$ cat src/rtl/mem_arbiter_pkg.sv
`default_nettype none
// ============================================================================
// Module   : mem_arbiter_pkg
// Purpose  : Shared definitions for the memory arbiter. This package holds
//            the FSM state encoding, the access-size codes, the exception
//            cause codes, the owner identifiers and the byte-enable mask
//            helper.
// Ports    : none (package)
// Revision : 1.0  initial release
// ============================================================================
package mem_arbiter_pkg;

    // Arbiter control states
    typedef enum logic [1:0] {
        ST_IDLE   = 2'd0,
        ST_ACCESS = 2'd1,
        ST_RESP   = 2'd2
    } arb_state_t;

    // Access size codes carried on ls_size
    localparam logic [1:0] SIZE_B = 2'b00;
    localparam logic [1:0] SIZE_H = 2'b01;
    localparam logic [1:0] SIZE_W = 2'b10;

    // Exception cause codes reported with err
    localparam logic [3:0] CAUSE_IADDR_MISALIGN = 4'd0;
    localparam logic [3:0] CAUSE_LS_MISALIGN    = 4'd2;
    localparam logic [3:0] CAUSE_BUS_TIMEOUT    = 4'd5;

    // Transaction owner / last-grant identifiers
    localparam logic OWNER_IF = 1'b0;
    localparam logic OWNER_LS = 1'b1;

    // Unshifted byte-enable mask for an access of the given size.
    // Unknown size codes behave as a full word.
    function automatic logic [3:0] size_be_mask(input logic [1:0] size);
        logic [3:0] mask;
        case (size)
            SIZE_B:  mask = 4'b0001;
            SIZE_H:  mask = 4'b0011;
            default: mask = 4'b1111;
        endcase
        return mask;
    endfunction

endpackage
`default_nettype wire

$ cat src/rtl/mem_lane_align.sv
`default_nettype none
// ============================================================================
// Module   : mem_lane_align
// Purpose  : Purely combinational lane steering for one memory access.
//            It produces the byte enables and the replicated write data,
//            and it flags accesses that are not naturally aligned.
// Ports    : addr_lo    in  2   low address bits of the access
//            size       in  2   SIZE_B / SIZE_H / SIZE_W
//            wdata_in   in  32  right-aligned store data
//            be         out 4   byte enables (valid when aligned)
//            wdata_out  out 32  lane-replicated store data
//            misaligned out 1   access violates natural alignment
// Revision : 1.0  initial release
// ============================================================================
module mem_lane_align
    import mem_arbiter_pkg::*;
(
    input  logic [1:0]  addr_lo,
    input  logic [1:0]  size,
    input  logic [31:0] wdata_in,
    output logic [3:0]  be,
    output logic [31:0] wdata_out,
    output logic        misaligned
);

    always_comb begin
        be         = 4'b1111;
        wdata_out  = wdata_in;
        misaligned = 1'b0;
        case (size)
            SIZE_B: begin
                be        = size_be_mask(SIZE_B) << addr_lo;
                wdata_out = {4{wdata_in[7:0]}};
            end
            SIZE_H: begin
                be         = size_be_mask(SIZE_H) << addr_lo;
                wdata_out  = {2{wdata_in[15:0]}};
                misaligned = addr_lo[0];
            end
            default: begin
                // Word (and any unknown code) must sit on a word boundary
                misaligned = (addr_lo != 2'b00);
            end
        endcase
    end

endmodule
`default_nettype wire

$ cat src/rtl/mem_arbiter.sv
`default_nettype none
// ============================================================================
// Module   : mem_arbiter
// Purpose  : This block arbitrates between the instruction-fetch (IF) and
//            load/store (LS) requesters for a single memory port. Only one
//            transaction is in flight at a time. Ties are broken
//            round-robin. Misaligned accesses are rejected without touching
//            memory. Accesses that receive no mem_ready within TIMEOUT
//            cycles end in a bus-timeout error.
// Params   : TIMEOUT  max ACCESS cycles without mem_ready (>= 1)
// Ports    : clk, rst_n                      clock, async active-low reset
//            if_req, if_addr                 IF request (always word read)
//            ls_req, ls_addr, ls_we,
//            ls_size, ls_wdata               LS request
//            if_ack/err/cause, ls_ack/err/cause  one-cycle completion
//            rdata                           last captured read word
//            mem_req, mem_addr, mem_we,
//            mem_be, mem_wdata               memory request
//            mem_ready, mem_rdata            memory completion
// Revision : 1.0  initial release
// ============================================================================
module mem_arbiter
    import mem_arbiter_pkg::*;
#(
    parameter int unsigned TIMEOUT = 255
) (
    input  logic        clk,
    input  logic        rst_n,
    input  logic        if_req,
    input  logic [31:0] if_addr,
    input  logic        ls_req,
    input  logic [31:0] ls_addr,
    input  logic        ls_we,
    input  logic [1:0]  ls_size,
    input  logic [31:0] ls_wdata,
    output logic        if_ack,
    output logic        if_err,
    output logic [3:0]  if_cause,
    output logic        ls_ack,
    output logic        ls_err,
    output logic [3:0]  ls_cause,
    output logic [31:0] rdata,
    output logic        mem_req,
    output logic [31:0] mem_addr,
    output logic        mem_we,
    output logic [3:0]  mem_be,
    output logic [31:0] mem_wdata,
    input  logic        mem_ready,
    input  logic [31:0] mem_rdata
);

    // The wait counter only has to reach TIMEOUT-1
    localparam int CNT_W = (TIMEOUT > 1) ? $clog2(TIMEOUT) : 1;
    localparam logic [CNT_W-1:0] c_wait_last = CNT_W'(TIMEOUT - 1);

    arb_state_t       r_state;
    arb_state_t       w_state_nxt;
    logic             r_owner;
    logic             r_last;
    logic             r_err_pend;
    logic [3:0]       r_cause_pend;
    logic [CNT_W-1:0] r_wait_cnt;

    logic             w_any_req;
    logic             w_pick_ls;
    logic [31:0]      w_sel_addr;
    logic [1:0]       w_sel_size;
    logic [31:0]      w_sel_wdata;
    logic             w_sel_we;
    logic [3:0]       w_lane_be;
    logic [31:0]      w_lane_wdata;
    logic             w_misaligned;

    logic             w_grant;
    logic             w_capture;
    logic             w_expire;
    logic             w_wait;
    logic             w_respond;

    // ------------------------------------------------------------------
    // Request selection: LS wins when it is alone, or when both requesters
    // are asking and IF was served last.
    // ------------------------------------------------------------------
    assign w_any_req   = if_req | ls_req;
    assign w_pick_ls   = ls_req & (~if_req | (r_last == OWNER_IF));
    assign w_sel_addr  = w_pick_ls ? ls_addr  : if_addr;
    assign w_sel_size  = w_pick_ls ? ls_size  : SIZE_W;
    assign w_sel_wdata = w_pick_ls ? ls_wdata : 32'd0;
    assign w_sel_we    = w_pick_ls & ls_we;

    mem_lane_align u_lane_align (
        .addr_lo    (w_sel_addr[1:0]),
        .size       (w_sel_size),
        .wdata_in   (w_sel_wdata),
        .be         (w_lane_be),
        .wdata_out  (w_lane_wdata),
        .misaligned (w_misaligned)
    );

    // ------------------------------------------------------------------
    // FSM state register
    // ------------------------------------------------------------------
    always_ff @(posedge clk or negedge rst_n) begin
        if (!rst_n) begin
            r_state <= ST_IDLE;
        end else begin
            r_state <= w_state_nxt;
        end
    end

    // ------------------------------------------------------------------
    // Next-state and datapath strobes
    // ------------------------------------------------------------------
    always_comb begin
        w_state_nxt = r_state;
        w_grant     = 1'b0;
        w_capture   = 1'b0;
        w_expire    = 1'b0;
        w_wait      = 1'b0;
        w_respond   = 1'b0;
        case (r_state)
            ST_IDLE: begin
                if (w_any_req) begin
                    w_grant     = 1'b1;
                    w_state_nxt = w_misaligned ? ST_RESP : ST_ACCESS;
                end
            end
            ST_ACCESS: begin
                // mem_ready takes priority over a simultaneous timeout
                if (mem_ready) begin
                    w_capture   = 1'b1;
                    w_state_nxt = ST_RESP;
                end else if (r_wait_cnt == c_wait_last) begin
                    w_expire    = 1'b1;
                    w_state_nxt = ST_RESP;
                end else begin
                    w_wait = 1'b1;
                end
            end
            ST_RESP: begin
                w_respond   = 1'b1;
                w_state_nxt = ST_IDLE;
            end
            default: begin
                w_state_nxt = ST_IDLE;
            end
        endcase
    end

    // ------------------------------------------------------------------
    // Datapath: grant latching, memory request, read capture, response.
    // The ack/err/cause outputs are registered out of RESP. They are
    // therefore visible during the IDLE cycle that follows RESP.
    // ------------------------------------------------------------------
    always_ff @(posedge clk or negedge rst_n) begin
        if (!rst_n) begin
            r_owner      <= OWNER_IF;
            r_last       <= OWNER_LS;
            r_err_pend   <= 1'b0;
            r_cause_pend <= 4'd0;
            r_wait_cnt   <= '0;
            if_ack       <= 1'b0;
            if_err       <= 1'b0;
            if_cause     <= 4'd0;
            ls_ack       <= 1'b0;
            ls_err       <= 1'b0;
            ls_cause     <= 4'd0;
            rdata        <= 32'd0;
            mem_req      <= 1'b0;
            mem_addr     <= 32'd0;
            mem_we       <= 1'b0;
            mem_be       <= 4'd0;
            mem_wdata    <= 32'd0;
        end else begin
            if_ack   <= 1'b0;
            if_err   <= 1'b0;
            if_cause <= 4'd0;
            ls_ack   <= 1'b0;
            ls_err   <= 1'b0;
            ls_cause <= 4'd0;

            if (w_grant) begin
                r_owner    <= w_pick_ls;
                r_wait_cnt <= '0;
                if (w_misaligned) begin
                    r_err_pend   <= 1'b1;
                    r_cause_pend <= w_pick_ls ? CAUSE_LS_MISALIGN : CAUSE_IADDR_MISALIGN;
                end else begin
                    r_err_pend   <= 1'b0;
                    r_cause_pend <= 4'd0;
                    mem_req      <= 1'b1;
                    mem_addr     <= {w_sel_addr[31:2], 2'b00};
                    mem_we       <= w_sel_we;
                    mem_be       <= w_lane_be;
                    mem_wdata    <= w_lane_wdata;
                end
            end

            if (w_wait) begin
                r_wait_cnt <= r_wait_cnt + CNT_W'(1);
            end

            if (w_capture) begin
                rdata   <= mem_rdata;
                mem_req <= 1'b0;
            end

            if (w_expire) begin
                mem_req      <= 1'b0;
                r_err_pend   <= 1'b1;
                r_cause_pend <= CAUSE_BUS_TIMEOUT;
            end

            if (w_respond) begin
                r_last <= r_owner;
                if (r_owner == OWNER_LS) begin
                    ls_ack   <= 1'b1;
                    ls_err   <= r_err_pend;
                    ls_cause <= r_cause_pend;
                end else begin
                    if_ack   <= 1'b1;
                    if_err   <= r_err_pend;
                    if_cause <= r_cause_pend;
                end
            end
        end
    end

endmodule
`default_nettype wire

$ cat config.mk
export PLATFORM = ihp-sg13g2
export DESIGN_NAME = mem_arbiter
export DESIGN_NICKNAME = d
export VERILOG_FILES = /design/src/rtl/mem_arbiter_pkg.sv /design/src/rtl/mem_lane_align.sv /design/src/rtl/mem_arbiter.sv
export SDC_FILE = /design/constraint.sdc
export NUM_CORES = 1
export LEC_CHECK = 0
export ABC_AREA = 1
export BUFFER_PORTS_ARGS = -buffer_cell sg13g2_buf_2
export CAP_MARGIN = 20
export CORE_MARGIN = 20
export CORE_UTILIZATION = 40
export DETAILED_ROUTE_END_ITERATION = 6
export PLACE_DENSITY_LB_ADDON = 0.25
export SETUP_SLACK_MARGIN = 0.3
export SLEW_MARGIN = 20
export SYNTH_ARGS = -nofsm -noshare
export SYNTH_HDL_FRONTEND = slang
export SYNTH_SLANG_ARGS = --single-unit
$ cat constraint.sdc
create_clock -name clk -period 1.95 [get_ports clk]
set_input_delay 0.195 -clock clk [delete_from_list [all_inputs] [get_ports clk]]
set_output_delay 0.195 -clock clk [all_outputs]
set_load 0.02 [all_outputs]
==> results of run 1 <==
## cell usage in the layout (no fill, tap or decap), drive strengths merged
master	n
nor2	20
nand3b	1
buf	362
nand3	98
a21oi	5
dfrbpq	123
nand4	1
or2	1
nand2b	1
dlygate4sd3	9
a22oi	1
o21ai	19
nand2	214
mux2	62
inv	41
xnor2	1
tielo	4
nor2b	2
## per-layer routing
metal	part of all wire	vias to the layer above	wire length (µm)
Metal1	-	2802	-
Metal2	0.47	2296	12500
Metal3	0.52	30	13700
Metal4	0.0057	0	149
Metal5	0	-	0
## state kept, by name, summed over array words and instances (netlist names)
register	flops
mem_wdata	32
rdata	32
mem_addr	30
r_wait_cnt	8
mem_be	4
if_cause	2
ls_cause	2
r_cause_pend	2
r_state	2
if_ack	1
if_err	1
ls_ack	1
ls_err	1
mem_req	1
mem_we	1
r_err_pend	1
r_last	1
r_owner	1
## layout make-up
| type | count | area share |
|---|---|---|
| repair buffers | 322 | 0.195 |
| multi-input cells | 426 | 0.277 |
| flip-flops and latches | 123 | 0.409 |
| tie cells | 4 | 0.00197 |
| inverters | 36 | 0.0138 |
| clock buffers | 49 | 0.102 |
| clock inverters | 5 | 0.00185 |
## report_power, final
| group | internal [W] | total [W] | switching [W] |
|---|---|---|---|
| Clock | 0.00243 | 0.00340 | 0.000967 |
| Sequential | 0.00483 | 0.00518 | 0.000346 |
| Combinational | 0.00115 | 0.00276 | 0.00162 |
| Total | 0.00841 | 0.0113 | 0.00293 |
## worst reg2reg max path, delay by kind of cell, from the launching register on
family	cells	stage delay (ps)
flip-flops	1	190
buffers and inverters	4	520
AND/OR/NAND/NOR	9	650
## how the worst max path moves through the flow
| stage | start | endpoint | slack [ps] | cells after the start |
|---|---|---|---|---|
| floorplan | ls_req | mem_wdata[28] | 860 | 13 |
| global placement | if_req | mem_addr[30] | 400 | 11 |
| detailed placement | if_req | mem_be[3] | 320 | 11 |
| CTS | r_last | mem_addr[12] | 370 | 11 |
| global route | r_last | mem_wdata[17] | 310 | 13 |
| finish | r_last | mem_wdata[4] | 460 | 13 |
## through the flow
step	total power [W]	std cells	utilization	area, µm²	setup slack, ps
6_report	0.0113	965	0.566	14700	461
4_1_cts	0.0114	954	0.560	14600	375
3_5_place_dp	0.00797	899	0.500	13000	321
2_1_floorplan	0.00678	633	-	10900	855
5_1_grt	0.0118	965	0.566	14700	306
3_3_place_gp	0.00796	899	0.500	13000	403
## cell families after synthesis
group                  synth area share
AO/OA/AOI/OAI                    0.0211
XOR/XNOR                        0.00134
buffers and inverters            0.0676
flip-flops                        0.556
multiplexers                      0.104
other                          0.000669
AND/OR/NAND/NOR                   0.250
## what timing repair did
| item | in CTS | in global routing |
|---|---|---|
| endpoints found under the hold margin | 1 | 8 |
| setup endpoints to repair | 0 | 51 |
| resized for setup | 0 | 1 |
| setup buffers | 0 | 3 |
| hold buffers | 1 | 8 |
==> metrics list, run 1 <==
- Measured against its own limit, the worst slew margin works out to 0.891.
- Counting the fill cells in the layout gives 1410.
- Yosys warning total: 1
* Count of nets left with antenna violations after detail routing: 0
* Critical register-to-register path endpoint: mem_wdata[4]
- On the critical path the largest part of the delay comes from simple AND/OR/NAND/NOR gates.
* Metal3 global-route usage: 0.154
- Total inserted antenna cells: 0
- The number of antenna violations at the first check in global routing was 0.
- Length in cells of the worst reg-to-reg path: 13
- Row generation in the floorplan step produced 42 rows.
- The die is 205 µm tall.
- After synthesis the netlist holds a flip-flop and latch count of 123.
- sg13g2_nand2_1 is the most common cell in the netlist.
- Layout cell share with drive strength beyond 1: 0.333
- The startpoint identified for the worst hold timing path is mem_rdata[17].
- Prevailing post-synth register cell: sg13g2_dfrbpq_1
- In the global route stage, Metal2 resource usage came out at 0.172.
- Total clock buffers created by CTS: 49
- Average routed wire per standard cell: 27.3 µm
- STA puts the critical path data required time at 2190 ps.
- For the pin with the worst max-slew slack, the measured transition is 273 ps.
* Total area of multi-input combinational cells: 0.00408 mm²
- Number of levels in the clock H-tree: 5
* Library cell appearing most often on the critical path: sg13g2_nand2_2
* Max stage delay cell, worst path: sg13g2_dfrbpq_1
- Overall global routing resource usage: 0.0813
* Top cell types by occurrence after synthesis: sg13g2_nand2_1 (199), sg13g2_dfrbpq_1 (123), sg13g2_nand3_1 (98), sg13g2_mux2_1 (62), sg13g2_inv_1 (34)
- Area of the die: 0.0419 mm²
* Buffer and inverter count on the worst path: 4
* Die X-Extent: 205 µm
- Type of origin of the critical path: flip-flop
- Outcome: finished with violations
- The share of synthesized area in the top cell type comes to 0.556.
- Crit path capture type: flip-flop
- The first global-routing pass estimated 38.8 mm of wire.
- Number of iterations in the first detailed-routing pass: 4
- Ratio of total power to cell area: 769 mW/mm²
- After the last flow step, the layout net total stands at 1098.
* Worst path max stage delay: 190 ps
- Sequential cell area in the final layout: 0.00603 mm²
- Synthesized netlist cell count: 630
* Clock skew after layout: 5.72 ps
- For the worst setup path, the data arrival time is 1730 ps.
- Flop2flop setup slack: 460 ps
- After the first detailed-routing iteration, the DRC count stood at 158.
- Area of the placeable core: 0.0261 mm²
- After clock tree synthesis, the clock-pin slew on the worst setup and hold paths is 20 ps.
* Cells along the critical path: inv_4 > nand2_2 > nand2_2 > nand2b_1 > nand2_2 > nand2_2 > nand2_1 > nand3_1 > buf_1 > buf_2 > buf_1 > nand2_1 > nand2_1
* Total wire length after detailed routing: 26.3 mm
* Max-slew violations: 0
* Routed via count: 5128
* Sink count of the clock tree: 123
- Across the run, the number of max-cap violations was 0.
- Setup violations remaining at the end of the flow were counted as 0.
- Tmin final: 1490 ps
* Cell chosen for the clock root: sg13g2_buf_8
- Averaged over all synthesized cells, the footprint is 17.2 µm².
* Final weighted congestion of routability-driven global placement: 0.618
- By area the synthesized netlist is led by sg13g2_dfrbpq_1 (56%), sg13g2_nand2_1 (13%), sg13g2_mux2_1 (10%).
- For this configuration, the core starts out at a cell density of 0.416.
* Worst hold-check path type: input port to flip-flop
- End of the worst hold path: rdata[17]
* CP Class: flip-flop to flip-flop
- Top Ports: 250
* Worst-case vdd ir drop: 6480 µV
- In the finished design, the share of the clock period the worst path needs comes to 0.764.
- Setup repair after global routing left no endpoint under its margin.
* Largest fanout on the critical path: 8
* Clock insertion delay at the later pin of the skew report: 360 ps
* Grt ovf: 0
- In this run the static leakage power is 823 nW.
* Hold Path Depth: 2
- Area Growth Syn to Fin: 36.0%
* Avg Vias per Cell: 5.31
- The clock passes through at most 3 buffers.
* Aggregate negative setup slack: 0 ps
- Busiest metal layer after global routing: Metal2
- Synthesis instantiated 26 different standard cells from the library.
* Drt drc: 0
- Fraction of the yosys area taken by sequential cells: 0.556
- Entering global routing, the biggest net connects 17 pins.
- Final hold violation count: 0
* Number of global-route vias before repair: 5686
* # Taps: 0
* CTS tree: built
- The HPWL after detailed placement is 20.8 mm.
* Final hold slack: 29.3 ps
* Most area-hungry cell type in the Yosys netlist: sg13g2_dfrbpq_1
- Quantity of I/O buffers inserted on ports: 245
* Maximum operating frequency: 671 MHz
- Failing checks: max-fanout violations
* Pins over their fanout limit: 1
* Launch point of the worst reg-to-reg path: r_last
* Netlist area before placement: 0.0108 mm²
- Metal4 track demand over resource: 0
(Power assumes the default switching activity.)
==> run 2, diff against run 1 <==
Clock period 1.95 ns to 1.3 ns, I/O delays scaled along.
==> metrics list, run 2 (same netlist as run 1, synthesis figures left out) <==
- Area Growth Syn to Fin: 57.7%
* Ratio of total power to cell area: 1080 mW/mm² (+40%)
* Worst slew slack as a fraction of its limit: 0.907 (+0.0163)
- The post-route minimum period came to 1220 ps (-267 ps).
- Filler Cells Inserted: 1264 (-10%)
- Die extent in y: 205 µm (unchanged)
- Largest fanout on the critical path: 6 (-2)
- Die X-Extent: 205 µm (unchanged)
* Most frequent standard cell in the layout excluding fill and tap cells: sg13g2_buf_2
- Layout cell share with drive strength beyond 1: 0.450 (+0.117)
- Final hold slack: 27.0 ps (-2.30 ps)
* Number of levels in the clock H-tree: 5 (unchanged)
* Net total in the final layout: 1189 (+8.3%)
* Pins over their fanout limit: 1 (unchanged)
- Final setup margin: 77.5 ps (-383 ps)
* Max-slew violations: 0 (unchanged)
- The count of vias placed by the detailed router came to 5616 (+9.5%).
- Largest net degree at the start of global routing: 17 (unchanged)
* Worst Max-Slew Pin Slew: 233 ps (-40.8 ps)
* Average routed wire per standard cell: 28.2 µm (+3.2%)
- The number of antenna violations at the first check in global routing came to 0 (unchanged).
* Non-filler cells, final: 1056 (+9.4%)
- The run finished, with violations left.
- The site row count is 42 (unchanged).
* Post-CTS clock slew at the launch and capture registers of the worst setup and hold paths: 30 ps (about the same)
- The sink count of the clock tree is 123 (unchanged).
- Overall global routing resource usage: 0.0918 (+0.0105)
- The largest registers in the layout are mem_wdata: 32 flops, rdata: 32 flops, mem_addr: 30 flops.
- The iteration-0 DRC count of the detailed router is 284 (+80%).
* Number of iterations in the first detailed-routing pass: 4 (unchanged)
- The total of endpoints with negative setup slack in the final report is 0 (unchanged).
- Failing checks: max-fanout violations
- HPWL reported at the end of detailed placement: 21.4 mm (+2.8%)
- Clock skew after layout: 8.01 ps (+2.29 ps)
- The effective utilization at floorplan was 0.416 (unchanged).
- CP Class: flip-flop to flip-flop
- The sum of overflow across all layers after global routing is 0 (unchanged).
- CTS tree: built
* RSZ-0062 raised after global routing: yes
- Leakage power total: 732 nW (-11%)
* Clock insertion delay at the later pin of the skew report: 370 ps (about the same)
- Total wire length after detailed routing: 29.7 mm (+13%)
- Top Ports: 250 (unchanged)
- The peak supply drop was 18300 µV (+180%).
- Worst hold-check path type: input port to async pin
- Final weighted congestion of routability-driven global placement: 0.620 (+0.31%)
- Max Buffers Root-to-Sink: 3 (unchanged)
- Number of global-route vias before repair: 6010 (+5.7%)
* Crit path capture type: flip-flop
- The final antenna-violating net count came to 0 (unchanged).
- # Taps: 0 (unchanged)
- The total die area is 0.0419 mm² (unchanged).
- Cell Count Post-Placement: 918 (+2.1%)
* Drt drc: 0 (unchanged)
- Quantity of I/O buffers inserted on ports: 245 (unchanged)
- The tree is rooted in a sg13g2_buf_8.
* Leading cell types in the layout, fill and taps excluded: sg13g2_buf_2 (260), sg13g2_dfrbpq_1 (118), sg13g2_nand2_1 (113), sg13g2_nand2_2 (101), sg13g2_nand3_1 (98)
* Type of origin of the critical path: flip-flop
- Total inserted antenna cells: 0 (unchanged)
* Period Utilization, post-route: 0.940 (+0.177)
- Area of the placeable core: 0.0261 mm² (unchanged)
* Total clock buffers created by CTS: 49 (unchanged)
* Maximum operating frequency: 818 MHz (+22%)
- Final hold violation count: 0 (unchanged)
* Utilization after layout: 0.656 (+0.0905)
- Required time of the critical path: 1540 ps (-650 ps)
- Setup Slack @ Placement: -10.5 ps (-332 ps)
- The reported max-cap violation count came to 0 (unchanged).
* WP data arrival: 1470 ps (-260 ps)
- The wire length of the first global-routing pass came to 43.4 mm (+12%).
- The ratio of routed vias to standard cells came to 5.32 (about the same).
-- run 2: metal layers --
metal,GRT usage,vias up,wire (µm)
Metal1,-,3002,-
Metal2,0.220,2523,15600
Metal3,0.154,88,13700
Metal5,0,-,5
Metal4,0,3,444
-- run 2: critical path: stages, from the launching register on --
cell and delay, ps:
sg13g2_dfrbpq_2 180, sg13g2_inv_4 30, sg13g2_nand2_2 80, sg13g2_nand2_2 70, sg13g2_nand2b_1 70, sg13g2_nand2_2 40, sg13g2_nand2_2 60, sg13g2_nand2_2 40
sg13g2_nand3_1 110, sg13g2_buf_2 140, sg13g2_buf_4 100, sg13g2_buf_8 90, sg13g2_nand2_2 30, sg13g2_nand2_1 40
-- run 2: per-stage QoR --
stage	instance area [µm²]	setup TNS (ps)	power [W]
after global routing	17100	-1600	0.0192
after detailed placement	13300	-20.4	0.0121
final	17100	0	0.0184
after floorplan	10900	0	0.0102
after CTS	16700	0	0.0181
after global placement	13300	0	0.0121
-- run 2: power breakdown --
part,total [W],internal (W),switching (W)
clock,0.00509,0.00365,0.00144
combinational,0.00542,0.00265,0.00278
sequential,0.00789,0.00726,0.000625
-- run 2: layout make-up --
cell class	instances	area, µm²	share of cell area
inverter	36	205	0.0120
multi-input combinational	426	4420	0.258
sequential	123	6030	0.353
clock inverter	5	27.2	0.00159
clock buffer	49	1500	0.0879
timing repair buffer	413	4890	0.286
tie	4	29.0	0.00170
-- run 2: path summary, 6_finish.rpt --
kind | slack [ps] | cells after the start | end | start
setup / recovery | 80 | 13 | mem_wdata[22] | r_last
hold / removal | 30 | 1 | mem_wdata[17] | rst_n
setup reg to reg | 80 | 13 | mem_wdata[22] | r_last
hold reg to reg | 270 | 1 | if_ack | r_owner
max in group asynchronous | 820 | 3 | rdata[2] | rst_n
min in group clk | 30 | 5 | mem_wdata[19] | ls_wdata[19]
-- run 2: timing repair --
action                     CTS  global route
hold buffers                42             0
resized for setup          128            62
setup buffers               29            13
hold endpoints to repair    42             0
pin swaps                   26            11
setup endpoints to repair   92           107
==> run 3, diff against run 2 <==
Clock period 1.3 ns to 1.1 ns, I/O delays scaled along.
==> metrics list, run 3 (same netlist as run 1, synthesis figures left out) <==
- The flow ran to the end, but the final reports show violations.
- The checks that failed: max-fanout violations, negative setup slack.
- Total clock buffers created by CTS: 49 (unchanged)
- Length in cells of the worst reg-to-reg path: 13 (unchanged)
* Flop2flop setup slack: -80 ps (-160 ps)
- The length of the first detailed-routing pass in iterations is 4 (unchanged).
- The fraction of the core area covered by cells at the end of the flow is 0.712 (+0.0551).
- Aggregate negative setup slack: -3550 ps (-3550 ps)
- Worst slew slack as a fraction of its limit: 0.900 (-0.00745)
- The peak supply drop is 27600 µV (+51%).
- The maximum number of pins on one net before global-route repair was 17 (unchanged).
- The setup clock skew after layout was 5.32 ps (-2.70 ps).
- Metal3 global-route usage: 0.154 (about the same)
- Required time of the critical path: 1340 ps (-200 ps)
- Leading cell types in the layout, fill and taps excluded: sg13g2_buf_2 (187), sg13g2_buf_8 (144), sg13g2_nand2_1 (121), sg13g2_nand3_1 (98), sg13g2_nand2_2 (93)
- Filler Cells Inserted: 1080 (-15%)
- The count of vias placed by the detailed router came to 5689 (+1.3%).
* Metal4 track demand over resource: 0 (unchanged)
- In this run the critical register-to-register path is captured at mem_addr[6].
- Launch point of the worst reg-to-reg path: r_last
- Net total in the final layout: 1196 (+0.59%)
* # Max-Cap Violations: 0 (unchanged)
- Crit path capture type: flip-flop
* Standard cell area after detailed placement: 0.0137 mm² (+2.6%)
- Post-CTS clock slew at the launch and capture registers of the worst setup and hold paths: 30 ps (about the same)
- The maximum count of clock buffers along a single path was 3 (unchanged).
- Hold Path Depth: 5
* Number of levels in the clock H-tree: 5 (unchanged)
- The clock latency on the worst-skew pair is 360 ps (about the same).
* Non-filler cells, final: 1064 (+0.76%)
* Final hold violation count: 0 (unchanged)
- The detailed placement HPWL was 21.2 mm (-0.83%).
- The DRC violation count after routing was 0 (unchanged).
- Final weighted congestion of routability-driven global placement: 0.605 (-2.4%)
* Ratio of total power to cell area: 1300 mW/mm² (+21%)
- The Metal2 track utilization from global routing came to 0.213 (-0.00758).
- Busiest metal layer after global routing: Metal2
- Total wire length after detailed routing: 31.7 mm (+6.5%)
- Period Utilization, post-route: 1.07 (+0.131)
* Number of antenna violations at the first check in global routing: 0 (unchanged)
- The worst setup path is of the flip-flop to flip-flop kind.
- The width of the chip is 205 µm (unchanged).
- Relative to the synthesized area, the layout overhead comes to 71.0%.
* Overall power after layout: 0.0241 W (+31%)
- The sink count of the clock tree came to 123 (unchanged).
* # Taps: 0 (unchanged)
- The biggest fanout along the worst timing path came to 8 (+2).
- The number of max-fanout violations in the final report was 1 (unchanged).
- The I/O pin count was 250 (unchanged).
* Tmin final: 1180 ps (-43.6 ps)
- CTS tree: built
- The cell count after placement came to 932 (+1.5%).
- The critical path data arrival time came to 1420 ps (-50 ps).
* Worst hold-check path type: input port to flip-flop
* Type of origin of the critical path: flip-flop
- In this run the most critical hold path is launched from ls_wdata[17].
- The leakage power figure was 705 nW (-3.8%).
- End of the worst hold path: mem_wdata[17]
* Max-slew violations: 0 (unchanged)
- The routed length per instance is 29.8 µm (+5.7%).
- Global-route wire length before repair: 42.9 mm (-1.3%)
- The sum of overflow across all layers after global routing came to 0 (unchanged).
- Worst Max-Slew Pin Slew: 251 ps (+18.7 ps)
- The die extent in y is 205 µm (unchanged).
- Maximum operating frequency: 848 MHz (+3.7%)
- The total die area came to 0.0419 mm² (unchanged).
- Count of nets left with antenna violations after detail routing: 0 (unchanged)
- Avg Vias per Cell: 5.35 (+0.54%)
* RSZ-0062 raised after global routing: yes
* Number of global-route vias before repair: 6083 (+1.2%)
- The final setup slack of the worst path was -78.9 ps (-156 ps).
- The site row count was 42 (unchanged).
- The final design area excluding fillers came to 0.0185 mm² (+8.4%).
- The overall track demand over capacity in global routing was 0.0901 (-0.00169).
- The iteration-0 DRC count of the detailed router came to 201 (-29%).
- Most frequent standard cell in the layout excluding fill and tap cells: sg13g2_buf_2
- The layout cell share with drive strength beyond 1 was 0.537 (+0.0868).
* Total inserted antenna cells: 0 (unchanged)
* Registers with the most flip-flops: mem_wdata: 32 flops, rdata: 32 flops, mem_addr: 30 flops
* Area of the placeable core: 0.0261 mm² (unchanged)
* Count of final setup violators: 67 (+67)
- Cell chosen for the clock root: sg13g2_buf_8
- The number of I/O port buffers came to 245 (unchanged).
- Starting utilization of the core area: 0.416 (unchanged)
==> run 3: worst max-delay path by stage <==
| stage | start | endpoint | slack, ps | cells after the start |
|---|---|---|---|---|
| final | r_last | mem_addr[6] | -80 | 13 |
| after CTS | r_last | mem_addr[23] | -60 | 13 |
| after global routing | r_last | mem_be[1] | -180 | 14 |
| after detailed placement | r_last | mem_addr[6] | -50 | 13 |
| after floorplan | r_last | mem_addr[13] | 10 | 14 |
| after global placement | r_last | mem_addr[10] | -30 | 13 |
==> run 3: power breakdown <==
group / switching [W] / internal (W) / total (W)
combinational: 0.00339 / 0.00482 / 0.00821
clock: 0.00174 / 0.00433 / 0.00606
sequential: 0.00102 / 0.00882 / 0.00985
==> run 3: cell type report <==
type                       count  area, µm²  share of cell area
timing repair buffer         420       6140               0.331
inverter                      36        225              0.0121
clock inverter                 5       27.2             0.00147
multi-input combinational    426       4430               0.239
tie                            4       29.0             0.00157
clock buffer                  50       1510              0.0815
sequential                   123       6180               0.333
==> run 3: critical path, stage by stage (launching register included) <==
cell and delay, ps:
sg13g2_dfrbpq_2 180, sg13g2_inv_4 30, sg13g2_nand2_2 70, sg13g2_nand2_2 80
sg13g2_nand2b_1 70, sg13g2_nand2_2 50, sg13g2_nand2_2 60, sg13g2_nand2_2 40
sg13g2_nand3_1 90, sg13g2_buf_2 130, sg13g2_buf_16 100, sg13g2_buf_16 80
sg13g2_nand2_2 30, sg13g2_nand2_2 50
==> run 3: routing by layer <==
metal / up-vias / routed length (µm)
Metal4: 0 / 323
Metal5: - / 0
Metal3: 57 / 14100
Metal1: 3018 / -
Metal2: 2614 / 17300
==> run 3: timing repair <==
item                                    4_1_cts  5_1_grt
endpoints found under the setup margin      128      193
setup buffers                                17       15
pin swaps                                    14       18
cloned                                        0        0
hold buffers                                 45        0
endpoints found under the hold margin        45        0
resized for setup                            83      247
==> run 3: stage by stage <==
step / worst slack [ps] / hold slack (ps)
after floorplan: 14.2 / 207
after global placement: -31.0 / 262
after detailed placement: -55.0 / 264
after CTS: -59.0 / 1.94
after global routing: -176 / 3.95
final: -78.9 / 17.9
